Note: the PDK is modified. The flow below ran on ASAP7 with modified .lib files, in which the cells' delays, pin capacitances and power were randomly rescaled. The results are therefore not those of the original ASAP7. The other PDK files (.lef, .gds, wire RC) are unchanged.

==> config.mk <==
export PLATFORM = asap7
export DESIGN_NAME = demux_32_1x2_buf
export DESIGN_NICKNAME = d
export VERILOG_FILES = /design/src/rtl/demux_32_1x2_buf.sv
export SDC_FILE = /design/constraint.sdc
export NUM_CORES = 1
export LEC_CHECK = 0
export BUFFER_PORTS_ARGS = -buffer_cell BUFx2_ASAP7_75t_R
export CAP_MARGIN = 20
export CORE_MARGIN = 1.2
export CORE_UTILIZATION = 57
export CORNER = TC
export DETAILED_ROUTE_END_ITERATION = 12
export PLACE_DENSITY_LB_ADDON = 0.12
export SKIP_CTS_REPAIR_TIMING = 1
export SLEW_MARGIN = 20
export SYNTH_ARGS = -nofsm -noshare
export SYNTH_HDL_FRONTEND = slang
export SYNTH_SLANG_ARGS = --single-unit
export TC_NLDM_LIB_FILES = /design/modified/asap7sc7p5t_AO_RVT_TT_nldm_211120.lib /design/modified/asap7sc7p5t_INVBUF_RVT_TT_nldm_220122.lib /design/modified/asap7sc7p5t_OA_RVT_TT_nldm_211120.lib /design/modified/asap7sc7p5t_SIMPLE_RVT_TT_nldm_211120.lib /design/modified/asap7sc7p5t_SEQ_RVT_TT_nldm_220123.lib
==> constraint.sdc <==
# times in ps, capacitances in fF
create_clock -name clk -period 880 [get_ports clk]
set_input_delay 88 -clock clk [delete_from_list [all_inputs] [get_ports clk]]
set_output_delay 88 -clock clk [all_outputs]
set_load 0.5 [all_outputs]
==> src/rtl/demux_32_1x2_buf.sv <==
// rtl/demux_32_1x2_buf.sv - registered 1-to-2 stream demultiplexer with per-port holding register and transfer counter

module demux_32_1x2_buf_slot #(
    parameter int WIDTH = 32,
    parameter int CNT_W = 16
) (
    input  logic             clk,
    input  logic             reset_n,
    input  logic             load,
    input  logic [WIDTH-1:0] load_data,
    output logic [WIDTH-1:0] data,
    output logic             valid,
    input  logic             ready,
    output logic [CNT_W-1:0] count
);

    typedef enum logic {
        ST_EMPTY = 1'b0,
        ST_FULL  = 1'b1
    } state_t;

    state_t state;
    logic   drain;

    assign drain = (state == ST_FULL) & ready;
    assign valid = (state == ST_FULL);

    // Data register is not cleared on drain; consumers qualify it with valid.
    always_ff @(posedge clk) begin
        if (!reset_n) begin
            state <= ST_EMPTY;
            data  <= '0;
            count <= '0;
        end else begin
            if (drain) begin
                count <= count + CNT_W'(1);
            end
            case (state)
                ST_EMPTY: begin
                    if (load) begin
                        state <= ST_FULL;
                        data  <= load_data;
                    end
                end
                ST_FULL: begin
                    if (load) begin
                        data <= load_data;
                    end else if (drain) begin
                        state <= ST_EMPTY;
                    end
                end
                default: state <= ST_EMPTY;
            endcase
        end
    end

endmodule

module demux_32_1x2_buf #(
    parameter int WIDTH = 32,
    parameter int CNT_W = 16
) (
    input  logic             clk,
    input  logic             reset_n,
    input  logic [WIDTH-1:0] in_data,
    input  logic             in_select,
    input  logic             in_valid,
    output logic             in_ready,
    output logic [WIDTH-1:0] out0_data,
    output logic             out0_valid,
    input  logic             out0_ready,
    output logic [WIDTH-1:0] out1_data,
    output logic             out1_valid,
    input  logic             out1_ready,
    output logic [CNT_W-1:0] count0,
    output logic [CNT_W-1:0] count1
);

    logic space0;
    logic space1;
    logic accept0;
    logic accept1;

    // A full slot can take a new word on the same edge it drains.
    assign space0   = ~out0_valid | out0_ready;
    assign space1   = ~out1_valid | out1_ready;
    assign in_ready = reset_n & (in_select ? space1 : space0);
    assign accept0  = in_valid & in_ready & ~in_select;
    assign accept1  = in_valid & in_ready & in_select;

    demux_32_1x2_buf_slot #(
        .WIDTH(WIDTH),
        .CNT_W(CNT_W)
    ) u_slot0 (
        .clk      (clk),
        .reset_n  (reset_n),
        .load     (accept0),
        .load_data(in_data),
        .data     (out0_data),
        .valid    (out0_valid),
        .ready    (out0_ready),
        .count    (count0)
    );

    demux_32_1x2_buf_slot #(
        .WIDTH(WIDTH),
        .CNT_W(CNT_W)
    ) u_slot1 (
        .clk      (clk),
        .reset_n  (reset_n),
        .load     (accept1),
        .load_data(in_data),
        .data     (out1_data),
        .valid    (out1_valid),
        .ready    (out1_ready),
        .count    (count1)
    );

endmodule
==> asap7_excerpts/config.mk <==
# From asap7/config.mk (excerpt)
# The design's config.mk overrides what is set with ?=.
export DONT_USE_CELLS          = *x1p*_ASAP7* *xp*_ASAP7*
export DONT_USE_CELLS          += SDF* ICG*
export PLACE_DENSITY ?= 0.60
export MIN_ROUTING_LAYER       ?= M2
export MIN_CLK_ROUTING_LAYER   ?= M4
export MAX_ROUTING_LAYER       ?= M7
==> asap7_excerpts/tech.lef <==
# From asap7/lef/asap7_tech_1x_201209.lef (excerpt)
LAYER M2
  TYPE ROUTING ;
  DIRECTION HORIZONTAL ;
  WIDTH 0.018 ;
  PITCH 0.045 0.036 ;
END M2
LAYER M3
  TYPE ROUTING ;
  DIRECTION VERTICAL ;
  PITCH 0.036 ;
  WIDTH 0.018 ;
END M3
LAYER M4
  TYPE ROUTING ;
  DIRECTION HORIZONTAL ;
  PITCH 0.048 ;
  WIDTH 0.024 ;
END M4
LAYER M5
  TYPE ROUTING ;
  DIRECTION VERTICAL ;
  PITCH 0.048 ;
  WIDTH 0.024 ;
END M5
LAYER M6
  TYPE ROUTING ;
  DIRECTION HORIZONTAL ;
  PITCH 0.064 ;
  WIDTH 0.032 ;
END M6
LAYER M7
  TYPE ROUTING ;
  DIRECTION VERTICAL ;
  PITCH 0.064 ;
  WIDTH 0.032 ;
  TYPE ROUTING ;
  DIRECTION VERTICAL ;
END M7
# From asap7/lef/asap7sc7p5t_28_R_1x_220121a.lef (excerpt)
SITE asap7sc7p5t
  CLASS CORE ;
  SIZE 0.054 BY 0.270 ;
END asap7sc7p5t
==> asap7_excerpts/setRC.tcl <==
# From asap7/setRC.tcl (excerpt)
# kohm/um and fF/um, for estimates until the routed wires are extracted.
set_layer_rc -layer M2 -resistance 4.62311E-02 -capacitance 1.84542E-01
set_layer_rc -layer M3 -resistance 3.63251E-02 -capacitance 1.53955E-01
set_layer_rc -layer M4 -resistance 2.03083E-02 -capacitance 1.89434E-01
set_layer_rc -layer M5 -resistance 1.93005E-02 -capacitance 1.71593E-01
set_layer_rc -layer M6 -resistance 1.18619E-02 -capacitance 1.76146E-01
set_layer_rc -layer M7 -resistance 1.25311E-02 -capacitance 1.47030E-01
set_wire_rc -signal -resistance 3.23151E-02 -capacitance 1.73323E-01
set_wire_rc -clock -resistance 5.13971E-02 -capacitance 1.44549E-01
==> asap7_excerpts/modified/cells.lib <==
/* modified .lib (not the original values) */
/* Excerpt of the modified library that the flow read. Cells: for some kinds of gate, the type with
   the most instances after synthesis of run 1. Some cells of the worst setup path after synthesis
   of run 1 are included. Some of that path's arcs have their delay table, with only the index
   points near the path's slews and loads. Where several tables fit an arc's edges, the slowest sets
   its delay; tables that set no delay on this path are left out. The other tables are samples, cut
   to their first index points. All files have the units and conditions of the first. Other cells,
   attributes and tables are omitted. */
/* /design/modified/asap7sc7p5t_AO_RVT_TT_nldm_211120.lib (modified) */
library (asap7sc7p5t_AO_RVT_TT_nldm_211120) {
  delay_model : table_lookup;
  capacitive_load_unit (1,ff);
  leakage_power_unit : "1pW";
  time_unit : "1ps";
  voltage_unit : "1V";
  nom_voltage : 0.7;
  lu_table_template (delay_template_7x7_x1) {
    variable_1 : input_net_transition;
    variable_2 : total_output_net_capacitance;
  }
  cell (AO21x1_ASAP7_75t_R) {
    area : 0.08748;
    leakage_power () {
      value : 132.253;
    }
    pin (Y) {
      direction : output;
      function : "(A1 * A2) + (B)";
      timing () {
        related_pin : "A1";
        timing_sense : positive_unate;
        timing_type : combinational;
        cell_rise (delay_template_7x7_x1) {
          index_1 ("5, 10");
          index_2 ("0.72, 1.44");
          values ( \
            "16.8285, 20.1315", \
            "17.9467, 21.2481" \
          );
        }
      }
    }
    pin (A1) {
      direction : input;
      capacitance : 0.656109;
    }
    pin (A2) {
      direction : input;
      capacitance : 0.672624;
    }
    pin (B) {
      direction : input;
      capacitance : 0.67347;
    }
  }
}
/* /design/modified/asap7sc7p5t_INVBUF_RVT_TT_nldm_220122.lib (modified) */
library (asap7sc7p5t_INVBUF_RVT_TT_nldm_211120) {
  lu_table_template (delay_template_7x7_x1) {
    variable_1 : input_net_transition;
    variable_2 : total_output_net_capacitance;
  }
  cell (BUFx2_ASAP7_75t_R) {
    area : 0.0729;
    leakage_power () {
      value : 204.639;
    }
    pin (Y) {
      direction : output;
      function : "A";
    }
    pin (A) {
      direction : input;
      capacitance : 0.683877;
    }
  }
  cell (BUFx3_ASAP7_75t_R) {
    area : 0.08748;
    pin (Y) {
      direction : output;
      function : "A";
      timing () {
        related_pin : "A";
        timing_sense : positive_unate;
        timing_type : combinational;
        cell_fall (delay_template_7x7_x1) {
          index_1 ("10, 20, 40");
          index_2 ("5.76, 11.52");
          values ( \
            "22.6209, 28.8265", \
            "26.0147, 32.0628", \
            "32.0086, 38.2372" \
          );
        }
      }
    }
    pin (A) {
      direction : input;
      capacitance : 0.805875;
    }
  }
  cell (INVx1_ASAP7_75t_R) {
    area : 0.04374;
    leakage_power () {
      value : 67.018;
    }
    pin (Y) {
      direction : output;
      function : "!A";
      timing () {
        related_pin : "A";
        timing_sense : negative_unate;
        timing_type : combinational;
        cell_rise (delay_template_7x7_x1) {
          index_1 ("5, 10");
          index_2 ("0.72, 1.44, 2.88");
          values ( \
            "6.63086, 9.4476, 14.9525", \
            "8.35139, 11.1513, 16.6204" \
          );
        }
      }
    }
    pin (A) {
      direction : input;
      capacitance : 0.669522;
    }
  }
}
/* /design/modified/asap7sc7p5t_OA_RVT_TT_nldm_211120.lib (modified) */
library (asap7sc7p5t_OA_RVT_TT_nldm_211120) {
  lu_table_template (delay_template_7x7_x1) {
    variable_1 : input_net_transition;
    variable_2 : total_output_net_capacitance;
  }
  power_lut_template (power_template_7x7_x1) {
    variable_1 : input_transition_time;
    variable_2 : total_output_net_capacitance;
  }
  cell (OA211x2_ASAP7_75t_R) {
    area : 0.11664;
    leakage_power () {
      value : 199.642;
    }
    pin (Y) {
      direction : output;
      function : "(A1 * B * C) + (A2 * B * C)";
      timing () {
        related_pin : "B";
        timing_sense : positive_unate;
        timing_type : combinational;
        when : "(A1 * A2 * C)";
        cell_fall (delay_template_7x7_x1) {
          index_1 ("20, 40");
          index_2 ("1.44, 2.88, 5.76");
          values ( \
            "67.8295, 74.6287, 85.5013", \
            "80.66, 87.3693, 98.3279" \
          );
        }
      }
      internal_power () {
        related_pin : "C";
        when : "(!A1 * A2 * B)";
        rise_power (power_template_7x7_x1) {
          index_1 ("5, 10, 20");
          index_2 ("1.44, 2.88");
          values ( \
            "0.173328, 0.179022", \
            "0.171513, 0.177335", \
            "0.17022, 0.175595" \
          );
        }
      }
    }
    pin (A1) {
      direction : input;
      capacitance : 0.600353;
    }
    pin (A2) {
      direction : input;
      capacitance : 0.635797;
    }
    pin (B) {
      direction : input;
      capacitance : 0.484389;
    }
    pin (C) {
      direction : input;
      capacitance : 0.497478;
    }
  }
}
/* /design/modified/asap7sc7p5t_SIMPLE_RVT_TT_nldm_211120.lib (modified) */
library (asap7sc7p5t_SIMPLE_RVT_TT_nldm_211120) {
  lu_table_template (delay_template_7x7_x1) {
    variable_1 : input_net_transition;
    variable_2 : total_output_net_capacitance;
  }
  power_lut_template (power_template_7x7_x1) {
    variable_1 : input_transition_time;
    variable_2 : total_output_net_capacitance;
  }
  cell (AND3x1_ASAP7_75t_R) {
    area : 0.08748;
    leakage_power () {
      value : 149.125;
    }
    pin (Y) {
      direction : output;
      function : "(A * B * C)";
      timing () {
        related_pin : "A";
        timing_sense : positive_unate;
        timing_type : combinational;
        cell_rise (delay_template_7x7_x1) {
          index_1 ("5, 10");
          index_2 ("0.72, 1.44, 2.88");
          values ( \
            "36.7974, 43.1518, 54.0191", \
            "38.9743, 45.4082, 56.1506" \
          );
        }
      }
    }
    pin (A) {
      direction : input;
      capacitance : 0.572062;
    }
    pin (B) {
      direction : input;
      capacitance : 0.536425;
    }
    pin (C) {
      direction : input;
      capacitance : 0.535721;
    }
  }
  cell (NAND2x1_ASAP7_75t_R) {
    area : 0.08748;
    leakage_power () {
      value : 106.746;
    }
    pin (Y) {
      direction : output;
      function : "(!A) + (!B)";
      timing () {
        related_pin : "A";
        timing_sense : negative_unate;
        timing_type : combinational;
        cell_rise (delay_template_7x7_x1) {
          index_1 ("5, 10, 20");
          index_2 ("0.72, 1.44, 2.88");
          values ( \
            "9.33939, 12.0072, 17.2105", \
            "10.8833, 13.6386, 18.8246", \
            "14.1756, 16.879, 22.1293" \
          );
        }
      }
      internal_power () {
        related_pin : "B";
        rise_power (power_template_7x7_x1) {
          index_1 ("5, 10, 20");
          index_2 ("0.72, 1.44");
          values ( \
            "0.151238, 0.157254", \
            "0.145288, 0.150002", \
            "0.139402, 0.142989" \
          );
        }
      }
    }
    pin (A) {
      direction : input;
      capacitance : 1.27734;
    }
    pin (B) {
      direction : input;
      capacitance : 1.27753;
    }
  }
  cell (NOR2x1_ASAP7_75t_R) {
    area : 0.08748;
    leakage_power () {
      value : 99.296;
    }
    pin (Y) {
      direction : output;
      function : "(!A * !B)";
      timing () {
        related_pin : "A";
        timing_sense : negative_unate;
        timing_type : combinational;
        cell_rise (delay_template_7x7_x1) {
          index_1 ("5, 10");
          index_2 ("0.72, 1.44");
          values ( \
            "10.2557, 13.356", \
            "11.9173, 15.042" \
          );
        }
      }
    }
    pin (A) {
      direction : input;
      capacitance : 1.34182;
    }
    pin (B) {
      direction : input;
      capacitance : 1.36302;
    }
  }
  cell (OR2x2_ASAP7_75t_R) {
    area : 0.08748;
    pin (Y) {
      direction : output;
      function : "(A) + (B)";
      timing () {
        related_pin : "A";
        timing_sense : positive_unate;
        timing_type : combinational;
        cell_fall (delay_template_7x7_x1) {
          index_1 ("40, 80");
          index_2 ("1.44, 2.88");
          values ( \
            "52.0245, 57.6554", \
            "63.126, 69.0897" \
          );
        }
      }
    }
    pin (A) {
      direction : input;
      capacitance : 0.532053;
    }
    pin (B) {
      direction : input;
      capacitance : 0.546802;
    }
  }
  cell (OR3x1_ASAP7_75t_R) {
    area : 0.08748;
    leakage_power () {
      value : 191.646;
    }
    pin (Y) {
      direction : output;
      function : "(A) + (B) + (C)";
    }
    pin (A) {
      direction : input;
      capacitance : 0.621084;
    }
    pin (B) {
      direction : input;
      capacitance : 0.580715;
    }
    pin (C) {
      direction : input;
      capacitance : 0.581015;
    }
  }
  cell (OR4x1_ASAP7_75t_R) {
    area : 0.10206;
    pin (Y) {
      direction : output;
      function : "(A) + (B) + (C) + (D)";
      timing () {
        related_pin : "B";
        timing_sense : positive_unate;
        timing_type : combinational;
        cell_fall (delay_template_7x7_x1) {
          index_1 ("5, 10, 20, 40");
          index_2 ("0.72, 1.44, 2.88");
          values ( \
            "55.9709, 62.6023, 73.3802", \
            "57.629, 64.2774, 75.0274", \
            "61.1842, 67.8148, 78.5637", \
            "68.7483, 75.3567, 86.1716" \
          );
        }
      }
    }
    pin (A) {
      direction : input;
      capacitance : 0.625984;
    }
    pin (B) {
      direction : input;
      capacitance : 0.579448;
    }
    pin (C) {
      direction : input;
      capacitance : 0.575166;
    }
    pin (D) {
      direction : input;
      capacitance : 0.595594;
    }
  }
  cell (OR5x1_ASAP7_75t_R) {
    area : 0.11664;
    pin (Y) {
      direction : output;
      function : "(A) + (B) + (C) + (D) + (E)";
      timing () {
        related_pin : "E";
        timing_sense : positive_unate;
        timing_type : combinational;
        cell_fall (delay_template_7x7_x1) {
          index_1 ("10, 20, 40");
          index_2 ("0.72, 1.44");
          values ( \
            "75.8441, 83.2131", \
            "78.9161, 86.2937", \
            "84.182, 91.5819" \
          );
        }
      }
    }
    pin (A) {
      direction : input;
      capacitance : 0.542494;
    }
    pin (B) {
      direction : input;
      capacitance : 0.49315;
    }
    pin (C) {
      direction : input;
      capacitance : 0.491406;
    }
    pin (D) {
      direction : input;
      capacitance : 0.492068;
    }
    pin (E) {
      direction : input;
      capacitance : 0.531241;
    }
  }
  cell (XNOR2x2_ASAP7_75t_R) {
    area : 0.16038;
    leakage_power () {
      value : 458.882;
    }
    pin (Y) {
      direction : output;
      function : "(A * B) + (!A * !B)";
      timing () {
        related_pin : "A";
        timing_sense : positive_unate;
        timing_type : combinational;
        when : "B";
        cell_rise (delay_template_7x7_x1) {
          index_1 ("5, 10");
          index_2 ("1.44, 2.88");
          values ( \
            "34.4099, 40.2171", \
            "36.2242, 42.0306" \
          );
        }
      }
    }
    pin (A) {
      direction : input;
      capacitance : 1.01156;
    }
    pin (B) {
      direction : input;
      capacitance : 0.977962;
    }
  }
}
/* /design/modified/asap7sc7p5t_SEQ_RVT_TT_nldm_220123.lib (modified) */
library (asap7sc7p5t_SEQ_RVT_TT_nldm_220123) {
  lu_table_template (delay_template_7x7) {
    variable_1 : input_net_transition;
    variable_2 : total_output_net_capacitance;
  }
  power_lut_template (passive_power_template_7x1) {
    variable_1 : input_transition_time;
  }
  cell (DFFHQNx1_ASAP7_75t_R) {
    area : 0.2916;
    leakage_power () {
      value : 248.116;
    }
    pin (QN) {
      direction : output;
      function : "IQN";
      timing () {
        related_pin : "CLK";
        timing_sense : non_unate;
        timing_type : rising_edge;
        cell_fall (delay_template_7x7) {
          index_1 ("5, 10");
          index_2 ("2.88, 5.76");
          values ( \
            "55.9977, 67.8026", \
            "57.6489, 69.4543" \
          );
        }
      }
    }
    pin (CLK) {
      direction : input;
      capacitance : 0.560188;
      internal_power () {
        when : "(!D * !QN)";
        fall_power (passive_power_template_7x1) {
          index_1 ("5, 10");
          values ( \
            "0.568099, 0.564701" \
          );
        }
      }
    }
    pin (D) {
      direction : input;
      capacitance : 0.65941;
    }
    ff (IQN,IQNN) {
      clocked_on : "CLK";
      next_state : "!D";
    }
  }
}
The following results are with the modified .lib, not the original.
# Use of the excerpt's cells after synthesis of run 1
# synth_cell_usage
lib_cell,count,area_um2
INVx1,106,4.636
DFFHQNx1,98,28.577
OA211x2,70,8.165
NAND2x1,67,5.861
BUFx2,26,1.895
AND3x1,14,1.225
AO21x1,14,1.225
OR3x1,13,1.137
OR4x1,11,1.123
NOR2x1,11,0.962
OR2x2,9,0.787
XNOR2x2,5,0.802
OR5x1,3,0.350
BUFx3,1,0.087
types not in the excerpt (11),38,4.607
all cells,486,61.440

# Slew, load and delay along the worst setup path after synthesis of run 1
# OpenSTA, ideal clock, no wires.
# synth_launch
path_kind,reg-to-reg
launch_clk_at_ps,0.0
# synth_path_arcs
lib_cell,arc,edge_in_out,in_slew_ps,fanout,output_load_fF,cell_delay_ps,t_out_ps
DFFHQNx1,CLK to QN,rise to fall,0.0,5,4.42,60.6,60.6
OR2x2,A to Y,fall to fall,42.4,3,1.75,53.9,114.6
OR5x1,E to Y,fall to fall,21.1,1,0.81,80.1,194.6
BUFx3,A to Y,fall to fall,27.6,10,6.99,29.6,224.2
OR4x1,B to Y,fall to fall,19.0,2,1.12,64.5,288.8
OA211x2,B to Y,fall to fall,27.9,1,0.66,69.2,358.0
# synth_path_end
t_arrival_ps,358.0
t_required_ps,871.8
setup_slack_ps,513.8

The following results are with the modified .lib, not the original.
==> results of run 1 <==
area by class of cell:
cell class                 instances  area, sq um
sequential                        98         28.6
fill                             565         28.5
multi-input combinational        255         26.2
timing repair buffer             141         11.1
inverter                         106         4.64
tap                               74         2.16
clock buffer                      13         1.65
clock inverter                     3        0.190
metal layers:
layer | global-route usage | up-vias | part of all wire
M1 | - | 1840 | -
M2 | 0.210 | 2423 | 0.39
M3 | 0.160 | 304 | 0.43
M4 | 0.0353 | 85 | 0.11
M5 | 0.0413 | 0 | 0.064
M6 | 0 | 0 | 0
M7 | 0 | - | 0
power groups by stage:
stage	registers, mW	clock network, mW	logic (mW)
6_report	0.140	0.0839	0.0275
5_1_grt	0.140	0.0881	0.0291
4_1_cts	0.140	0.0843	0.0269
3_5_place_dp	0.146	0	0.0268
3_3_place_gp	0.146	0	0.0265
2_1_floorplan	0.145	0	0.0167
registers in the layout, summed over array words and instances (netlist names):
register,cells
u_slot0.data,32
u_slot1.data,32
u_slot0.count,16
u_slot1.count,16
u_slot0.valid,1
u_slot1.valid,1
cells by family after synthesis:
logic type	count (synthesis)	share of synthesized area
buffers and inverters	133	0.108
DFF	98	0.465
and+or+nand+nor	150	0.224
AOI/OAI and AO/OA	99	0.187
xor gates and xnor gates	6	0.0159
through the flow:
stage | util | hold slack (ps)
CTS | 0.715 | 56.6
global route | 0.723 | 59.0
global placement | 0.697 | 56.7
detailed placement | 0.697 | 57.4
floorplan | - | 54.2
finish | 0.723 | 56.7
cells in the final DEF, fill, tap and decap left out, drive strengths merged:
master / synthesis / layout
AND2: 10 / 10
AND3: 14 / 14
AND4: 2 / 2
AND5: 8 / 8
AO21: 14 / 14
AO31: 2 / 2
AOI21: 2 / 2
BUF: 27 / 154
DFFHQN: 98 / 98
INV: 106 / 109
NAND2: 67 / 67
NOR2: 11 / 11
NOR3: 1 / 1
OA21: 4 / 4
OA211: 70 / 70
OA31: 2 / 2
OAI21: 5 / 5
OR2: 9 / 9
OR3: 13 / 13
OR4: 11 / 11
OR5: 4 / 4
XNOR2: 6 / 6
worst max-delay path, stage by stage:
cell     delay, ps
BUFx2           64
BUFx3           76
NAND2x1         20
OR3x1           53
BUFx3           79
OA211x2        117
worst paths after layout:
kind                                   startpoint           endpoint  slack, ps  cells past startpoint
worst min register to register  u_slot0.count[10]  u_slot0.count[10]         57                      1
worst min-delay path            u_slot0.count[10]  u_slot0.count[10]         57                      1
worst max-delay path                      reset_n   u_slot1.data[25]        392                      6
worst max register to register      u_slot0.valid  u_slot0.count[13]        440                      4
==> results.py, run 1 <==
metrics = {
    "synthesis": {
        "synth_top_flop_cell": "DFFHQNx1",
        "post-synth-top-area-fraction": 0.465,
        "synth-seq-area-share": 0.465,
        "count_of_unique_library_cells_instantiated_by_yosys": 25,
        "synth.cell_area_sq_um": 61.4,
        "synth.avg_cell_area_sq_um": 0.126,
        "synth.area.top_cells": "DFFHQNx1, OA211x2, NAND2x1",
        "synth_most_common_cell": "INVx1",
        "yosys_warnings": 1,
        "synth.ff_latch_count": 98,
        "mappedNetlistNets": 524,
        "synthDominantAreaCellType": "DFFHQNx1",
        "syn_inst": 486,
        "ys_top_cells_by_count": "INVx1, DFFHQNx1, OA211x2",
        "async_flop_share": 0,
    },
    "sta": {
        "rsz0062_at_grt": "false",
        "worst_slew_pin_slew_ps": 221,
        "achievable-frequency_mhz": 2050,
        "period_needed_ps": 488,
        "timing_max_transition_violations_final": 0,
        "finalHoldViolCount": 0,
        "timing.setup.tns_ps": 0,
        "max_slew_margin": 0.311,
        "fin_crit_sh": 0.554,
        "fin_skew_ps": 7.74,
        "postLayoutSetupSlackWorst_ps": 392,
        "setup_violations": 0,
    },
    "cts": {
        "clock_tree_from_tritoncts": "built",
        "cts_made_buffers": 9,
        "cts_num_sinks": 98,
        "cts_max_path_buffers": 2,
        "cts_htree_levels": 3,
        "path_clk_slew_ps": 49,
        "clock_latency_ps": 70,
        "ctsRootBufferMaster": "BUFx2",
    },
    "setup_path": {
        "cp.arrival_ps": 552,
        "worstPathMaxFanout": 65,
        "timing.critical_path.to_type": "flip-flop",
        "cp_data_required_time_ps": 944,
        "timing.critical_path.from_type": "primary input",
        "criticalPathCategory": "in -> reg",
    },
    "routing": {
        "avgViaCountPerCell": 6.74,
        "routed_wire_length_per_instance_um": 1.77,
        "routed-wl-m4_um": 131,
        "drt_first_iter_violations": 171,
        "number_of_search_and_repair_iterations_in_the_first_detailed_routing_pass": 3,
        "remaining_drc_errors": 0,
        "wirelength_um": 1220,
        "wl_m2_um": 482,
        "drtAntennaViolNets": 0,
        "vias": 4652,
        "m3_wirelength_um": 531,
    },
    "power_and_ir_drop": {
        "power.density_cell_area_mw_per_mm2": 3370,
        "power_frac_seq": 0.556,
        "p_int_mw": 0.183,
        "power_switching_mw": 0.0682,
        "finalPower_mw": 0.251,
        "max-vdd-ir-drop_mv": 1.51,
        "clock_power_share": 0.334,
        "p_sw_frac": 0.272,
        "leakage_power_figure_nw": 93.6,
        "power.share.combinational": 0.110,
    },
    "hold_path": {
        "worst_min_delay_path_class": "reg -> reg",
    },
    "floorplanning": {
        "die-area_sq_um": 163,
        "placementRows": 37,
        "die_w_um": 12.8,
        "fp.dieH_um": 12.8,
        "floorplan.initialDensity": 0.596,
        "ios": 137,
        "core_area_sq_um": 103,
    },
    "final_layout": {
        "stdcell_area_sq_um": 74.5,
        "final-instance-count-excl-fill": 690,
        "drive_gt1_frac": 0.419,
        "nNetsFinal": 649,
        "antenna-diode-count": 0,
        "syn_to_final_growth_pct": 21.3,
    },
    "global_route": {
        "vias_in_the_first_global_route": 4352,
        "pin_count_of_the_biggest_net_entering_global_routing": 66,
        "globalRouteOverflowTotal": 0,
        "wire_length_of_the_first_global_routing_pass_um": 1980,
        "total_track_usage": 0.0902,
    },
    "place": {
        "total_instance_count_after_detailed_placement": 672,
        "placedInstanceArea_sq_um": 71.8,
        "place.gp.congestion": 0.531,
        "dp_hpwl_um": 883,
        "numPortBuffers": 136,
        "place_ws_ps": 344,
    },
    "flow_run": {
        "count_of_max_cap_constraint_violations": 0,
    },
    "status": {
        "status": "finished clean",
    },
}
(Power assumes the default switching activity.)
==> run 2: changes to the inputs <==
--- a/config.mk
+++ b/config.mk
@@ -5,10 +5,11 @@
 export SDC_FILE = /design/constraint.sdc
 export NUM_CORES = 1
 export LEC_CHECK = 0
+export ABC_AREA = 1
 export BUFFER_PORTS_ARGS = -buffer_cell BUFx2_ASAP7_75t_R
 export CAP_MARGIN = 20
 export CORE_MARGIN = 1.2
-export CORE_UTILIZATION = 57
+export CORE_UTILIZATION = 50
 export CORNER = TC
 export DETAILED_ROUTE_END_ITERATION = 12
 export PLACE_DENSITY_LB_ADDON = 0.12
==> constraint.sdc (replaced) <==
# times in ps, capacitances in fF
create_clock -name clk -period 415 [get_ports clk]
set_input_delay 41.5 -clock clk [delete_from_list [all_inputs] [get_ports clk]]
set_output_delay 41.5 -clock clk [all_outputs]
set_load 0.5 [all_outputs]
The following results are with the modified .lib, not the original.
==> run 2 against run 1 <==
Net effect: clock skew is 3.0 ps lower; synthesized cell count is 25% higher; sequential power is 100% higher; clock-buffer cell count is 1 higher; core utilization is 11 points lower; worst setup slack worse by 300 ps; hold slack worse by 53 ps; first-iteration DRC count is 70% lower.
==> results.py, run 2 <==
metrics = {
    "final_layout": {
        "final-instance-count-excl-fill": 854,
        "mostFrequentLayoutCells": "BUFx2, INVx1, NAND2x1, DFFHQNx1, AO21x1",
        "stdcell_area_sq_um": 87.8,
        "drive_gt1_frac": 0.275,
        "nNetsFinal": 799,
        "layout.cells.most_common": "BUFx2",
        "syn_to_final_growth_pct": 19.9,
        "num-fill-cells": 845,
        "antenna-diode-count": 0,
        "layout_top_registers": "u_slot0.data (32), u_slot1.data (32)",
    },
    "synthesis": {
        "synth.area.top_cells": "DFFHQNx1, NAND2x1, AOI21x1",
        "synth_most_common_cell": "INVx1",
        "synth.avg_cell_area_sq_um": 0.120,
        "count_of_unique_library_cells_instantiated_by_yosys": 28,
        "synth.ff_latch_count": 98,
        "post-synth-top-area-fraction": 0.390,
        "synth.cell_area_sq_um": 73.3,
        "synth-seq-area-share": 0.390,
        "mappedNetlistNets": 647,
        "ys_top_cells_by_count": "INVx1, NAND2x1, DFFHQNx1",
        "synth_top_flop_cell": "DFFHQNx1",
        "synthDominantAreaCellType": "DFFHQNx1",
        "syn_inst": 609,
        "yosys_warnings": 1,
        "async_flop_share": 0,
    },
    "floorplanning": {
        "die-area_sq_um": 210,
        "floorplan.initialDensity": 0.512,
        "placementRows": 44,
        "core_area_sq_um": 143,
        "ios": 137,
        "die_w_um": 14.5,
        "fp.dieH_um": 14.5,
    },
    "setup_path": {
        "cp-startpoint": "u_slot1.valid",
        "regToRegSetupSlack_ps": 91,
        "cp.arrival_ps": 373,
        "crit_family": "buffers and inverters",
        "worstPathMaxFanout": 40,
        "timing.critical_path.to_type": "flip-flop",
        "startpoint_of_the_worst_register_to_register_path": "u_slot1.valid",
        "timing.critical_path.from_type": "flip-flop",
        "timing.critical_path.cells": "INVx3, NAND2x1, NAND2x1, AOI21x1, NAND2x2, INVx2, BUFx6f, AO21x1, AOI21x1",
        "criticalPathCategory": "reg -> reg",
        "worst_path_largest_cell_delay_ps": 66,
        "cp_data_required_time_ps": 463,
        "wp_buf_inv": 3,
        "critical_path.reg2reg.endpoint": "u_slot0.data[14]",
        "ff_to_ff_path_depth": 9,
        "slowest_stage": "DFFHQNx1",
    },
    "power_and_ir_drop": {
        "leakage_power_figure_nw": 97.1,
        "power.density_cell_area_mw_per_mm2": 6270,
        "finalPower_mw": 0.550,
        "max-vdd-ir-drop_mv": 2.09,
    },
    "routing": {
        "remaining_drc_errors": 0,
        "vias": 5311,
        "avgViaCountPerCell": 6.22,
        "drtAntennaViolNets": 0,
        "drt_first_iter_violations": 52,
        "wirelength_um": 1490,
        "number_of_search_and_repair_iterations_in_the_first_detailed_routing_pass": 3,
        "routed_wire_length_per_instance_um": 1.75,
    },
    "sta": {
        "fin_crit_sh": 0.782,
        "worst_slew_pin_slew_ps": 213,
        "fin_skew_ps": 4.78,
        "timing.setup.tns_ps": 0,
        "rsz0062_at_grt": "false",
        "max_slew_margin": 0.333,
        "achievable-frequency_mhz": 3080,
        "timing_max_transition_violations_final": 0,
        "setup_violations": 0,
        "finalHoldViolCount": 0,
        "period_needed_ps": 324,
        "postLayoutSetupSlackWorst_ps": 90.6,
    },
    "place": {
        "place.gp.congestion": 0.551,
        "dp_hpwl_um": 1090,
        "place_ws_ps": 71.4,
        "placedInstanceArea_sq_um": 83.5,
        "total_instance_count_after_detailed_placement": 808,
        "numPortBuffers": 136,
    },
    "cts": {
        "ctsRootBufferMaster": "BUFx4",
        "path_clk_slew_ps": 30,
        "clock_latency_ps": 65,
        "cts_num_sinks": 98,
        "cts_made_buffers": 9,
        "clock_tree_from_tritoncts": "built",
        "cts_max_path_buffers": 2,
        "cts_htree_levels": 3,
    },
    "hold_path": {
        "hold_path.startpoint": "in_data[17]",
        "hold_path_end": "u_slot0.data[17]",
        "worst_min_delay_path_class": "in -> reg",
        "min_path_cells": 3,
    },
    "global_route": {
        "globalRouteOverflowTotal": 0,
        "vias_in_the_first_global_route": 5171,
        "total_track_usage": 0.0874,
        "pin_count_of_the_biggest_net_entering_global_routing": 87,
        "wire_length_of_the_first_global_routing_pass_um": 2400,
    },
    "status": {
        "status": "finished clean",
    },
    "flow_run": {
        "count_of_max_cap_constraint_violations": 0,
    },
}
## run 2: changes by cell type after synthesis, moves of 9 or more
cell,previous run,this run
OR3x1,13,1
OA211x2,70,0
AOI21x1,2,76
OR2x2,9,0
NAND3x1,0,15
NAND2x1,67,103
NOR3x1,1,10
AO21x1,14,85
AND3x1,14,5
NOR2x1,11,30
OR4x1,11,0
BUFx2,26,10
INVx1,106,128
## run 2: area by class of cell
| class | instances | area (sq um) | area share |
|---|---|---|---|
| Tap cell | 88 | 2.57 | 0.0292 |
| Clock buffer | 14 | 2.00 | 0.0227 |
| Timing Repair Buffer | 171 | 12.8 | 0.146 |
| Clock inverter | 2 | 0.146 | 0.00166 |
| Sequential cell | 98 | 28.6 | 0.325 |
| Inverter | 135 | 6.09 | 0.0694 |
| Multi-Input combinational cell | 346 | 35.6 | 0.405 |
## run 2: report_power, final
part | switching (mW) | total (mW) | internal [mW]
registers | 0.00374 | 0.286 | 0.283
clock network | 0.107 | 0.197 | 0.0908
logic | 0.0413 | 0.0664 | 0.0251
## run 2: metal layers
metal	vias up	wire length [um]	GRT usage
M2	2785	584	0.192
M4	81	134	0.0312
M1	2181	-	-
M3	264	701	0.169
M5	0	72	0.0355
M7	-	0	0
M6	0	0	0
## run 2: cells by family after synthesis
group | after synthesis | synth area share
compound gates | 173 | 0.247
simple gates | 173 | 0.239
flops | 98 | 0.390
buf+inv | 165 | 0.124
## run 2: worst max-delay path by stage
stage	endpoint	slack (ps)	cells after the start
2_1_floorplan	u_slot0.count[11]	147	8
3_3_place_gp	u_slot0.data[6]	77	9
3_5_place_dp	u_slot0.data[8]	71	9
4_1_cts	u_slot0.data[4]	91	9
5_1_grt	u_slot0.data[14]	78	9
6_report	u_slot0.data[14]	91	9
## run 2: per-stage QoR
step / hold slack (ps) / util
floorplan: 51.1 / -
detailed placement: 52.7 / 0.584
global route: 0.517 / 0.614
global placement: 52.6 / 0.584
finish: 3.49 / 0.614
CTS: -1.13 / 0.599
## run 2: worst min-delay path: cells and delay by family
kind,cells,cell delay (ps)
AND/OR/NAND/NOR,1,13
AO/OA/AOI/OAI,1,11
buffers and inverters,1,18
==> run 3: changes to the inputs <==
==> constraint.sdc (replaced) <==
# times in ps, capacitances in fF
create_clock -name clk -period 270 [get_ports clk]
set_input_delay 27 -clock clk [delete_from_list [all_inputs] [get_ports clk]]
set_output_delay 27 -clock clk [all_outputs]
set_load 0.5 [all_outputs]
The following results are with the modified .lib, not the original.
==> run 3 against run 2 <==
Net effect: sequential share of layout area fell by 1.5 points; via count rose by 5.6%; largest power group unchanged; die area did not move; maximum frequency rose by 23%; clock skew fell by 0.50 ps.
==> results.py, run 3 (same netlist as run 2, synthesis figures left out) <==
metrics = {
    "sta": {
        "period_needed_ps": 263,
        "setup_violations": 0,
        "worst_slew_pin_slew_ps": 113,
        "fin_skew_ps": 4.27,
        "achievable-frequency_mhz": 3800,
        "fin_crit_sh": 0.975,
        "max_slew_margin": 0.648,
        "timing_max_transition_violations_final": 0,
        "hold-worst-slack_ps": 1.83,
        "finalHoldViolCount": 0,
        "rsz0062_at_grt": "true",
        "postLayoutSetupSlackWorst_ps": 6.62,
    },
    "global_route": {
        "vias_in_the_first_global_route": 5284,
        "pin_count_of_the_biggest_net_entering_global_routing": 48,
        "total_track_usage": 0.0893,
        "wire_length_of_the_first_global_routing_pass_um": 2460,
        "globalRouteOverflowTotal": 0,
    },
    "floorplanning": {
        "core_area_sq_um": 143,
        "die-area_sq_um": 210,
        "placementRows": 44,
        "ios": 137,
        "floorplan.initialDensity": 0.512,
        "die_w_um": 14.5,
        "fp.dieH_um": 14.5,
    },
    "cts": {
        "ctsRootBufferMaster": "BUFx4",
        "path_clk_slew_ps": 29,
        "cts_made_buffers": 9,
        "cts_num_sinks": 98,
        "cts_htree_levels": 3,
        "cts_max_path_buffers": 2,
        "clock_tree_from_tritoncts": "built",
        "clock_latency_ps": 65,
    },
    "routing": {
        "remaining_drc_errors": 0,
        "routed_wire_length_per_instance_um": 1.70,
        "routed-wl-m4_um": 141,
        "wl_m2_um": 596,
        "route.top_layer_used": "M5",
        "wirelength_um": 1540,
        "vias": 5606,
        "m3_wirelength_um": 728,
        "number_of_search_and_repair_iterations_in_the_first_detailed_routing_pass": 4,
        "drtAntennaViolNets": 0,
        "drt_first_iter_violations": 118,
        "avgViaCountPerCell": 6.21,
    },
    "hold_path": {
        "worst_min_delay_path_class": "in -> reg",
    },
    "final_layout": {
        "layout.cells.most_common": "BUFx2",
        "mostFrequentLayoutCells": "BUFx2, INVx1, NAND2x1, DFFHQNx1, AO21x1",
        "syn_to_final_growth_pct": 25.9,
        "antenna-diode-count": 0,
        "layout_top_registers": "u_slot0.data (32), u_slot1.data (32)",
        "num-fill-cells": 803,
        "multiInputGateArea_sq_um": 35.7,
        "drive_gt1_frac": 0.320,
        "nNetsFinal": 848,
        "layout.area.seq_sq_um": 28.6,
    },
    "place": {
        "place.gp.congestion": 0.555,
        "dp_hpwl_um": 1150,
        "place_ws_ps": 4.62,
        "numPortBuffers": 136,
    },
    "power_and_ir_drop": {
        "power.density_cell_area_mw_per_mm2": 9190,
        "leakage_power_figure_nw": 108,
        "max-vdd-ir-drop_mv": 3.29,
    },
    "status": {
        "status": "finished clean",
    },
    "setup_path": {
        "criticalPathCategory": "reg -> reg",
        "timing.critical_path.to_type": "flip-flop",
        "timing.critical_path.from_type": "flip-flop",
        "worstPathMaxFanout": 6,
        "cp.arrival_ps": 320,
        "cp_data_required_time_ps": 326,
    },
    "flow_run": {
        "count_of_max_cap_constraint_violations": 0,
    },
}
## run 3: changes by cell type in the layout (fill, tap and decap cells not counted), moves of 2 or more
cell / delta
BUFx6f: +2
BUFx4f: +2
BUFx2: +23
INVx4: +2
BUFx3: +20
## run 3: area by class of cell
| cell class | instances | share of cell area |
|---|---|---|
| Clock inverter | 3 | 0.00237 |
| Inverter | 135 | 0.0663 |
| Clock buffer | 13 | 0.0198 |
| Sequential cell | 98 | 0.310 |
| Tap cell | 88 | 0.0278 |
| Multi-Input combinational cell | 346 | 0.387 |
| Timing Repair Buffer | 220 | 0.187 |
## run 3: critical path: stages (launching register included)
cell	delay (ps)
DFFHQNx1	69
INVx2	19
NAND2x1	23
NOR2x2	22
NAND3x2	29
NOR2x2	38
NAND2x1	27
NAND2x1	13
NOR2x1	12
## run 3: metrics by stage
stage | instance area [sq um] | TNS, ps | utilization | power, mW | cells
final | 92.2 | 0 | 0.645 | 0.847 | 903
after global routing | 92.2 | -0.928 | 0.645 | 0.871 | 903
after CTS | 87.9 | 0 | 0.614 | 0.838 | 849
after detailed placement | 85.8 | 0 | 0.600 | 0.557 | 833
after global placement | 85.8 | 0 | 0.600 | 0.556 | 833
after floorplan | 73.2 | 0 | - | 0.526 | 609
## run 3: final timing paths
check	startpoint	end	slack, ps	depth (start not counted)
max	u_slot0.count[0]	u_slot0.count[11]	7	8
min	in_data[18]	u_slot1.data[18]	2	4
max reg2reg	u_slot0.count[0]	u_slot0.count[11]	7	8
min reg2reg	u_slot0.count[12]	u_slot0.count[12]	52	1
## run 3: power by group
group / internal (mW) / leakage (nW) / switching (mW)
combinational: 0.0455 / 81.0 / 0.0669
sequential: 0.435 / 23.3 / 0.00554
clock: 0.129 / 3.96 / 0.166
## run 3: layer usage
layer,track usage,vias to the layer above
M1,-,2279
M2,0.197,2936
M3,0.172,311
M4,0.0314,80
M5,0.0359,0
M6,0,0
M7,0,-
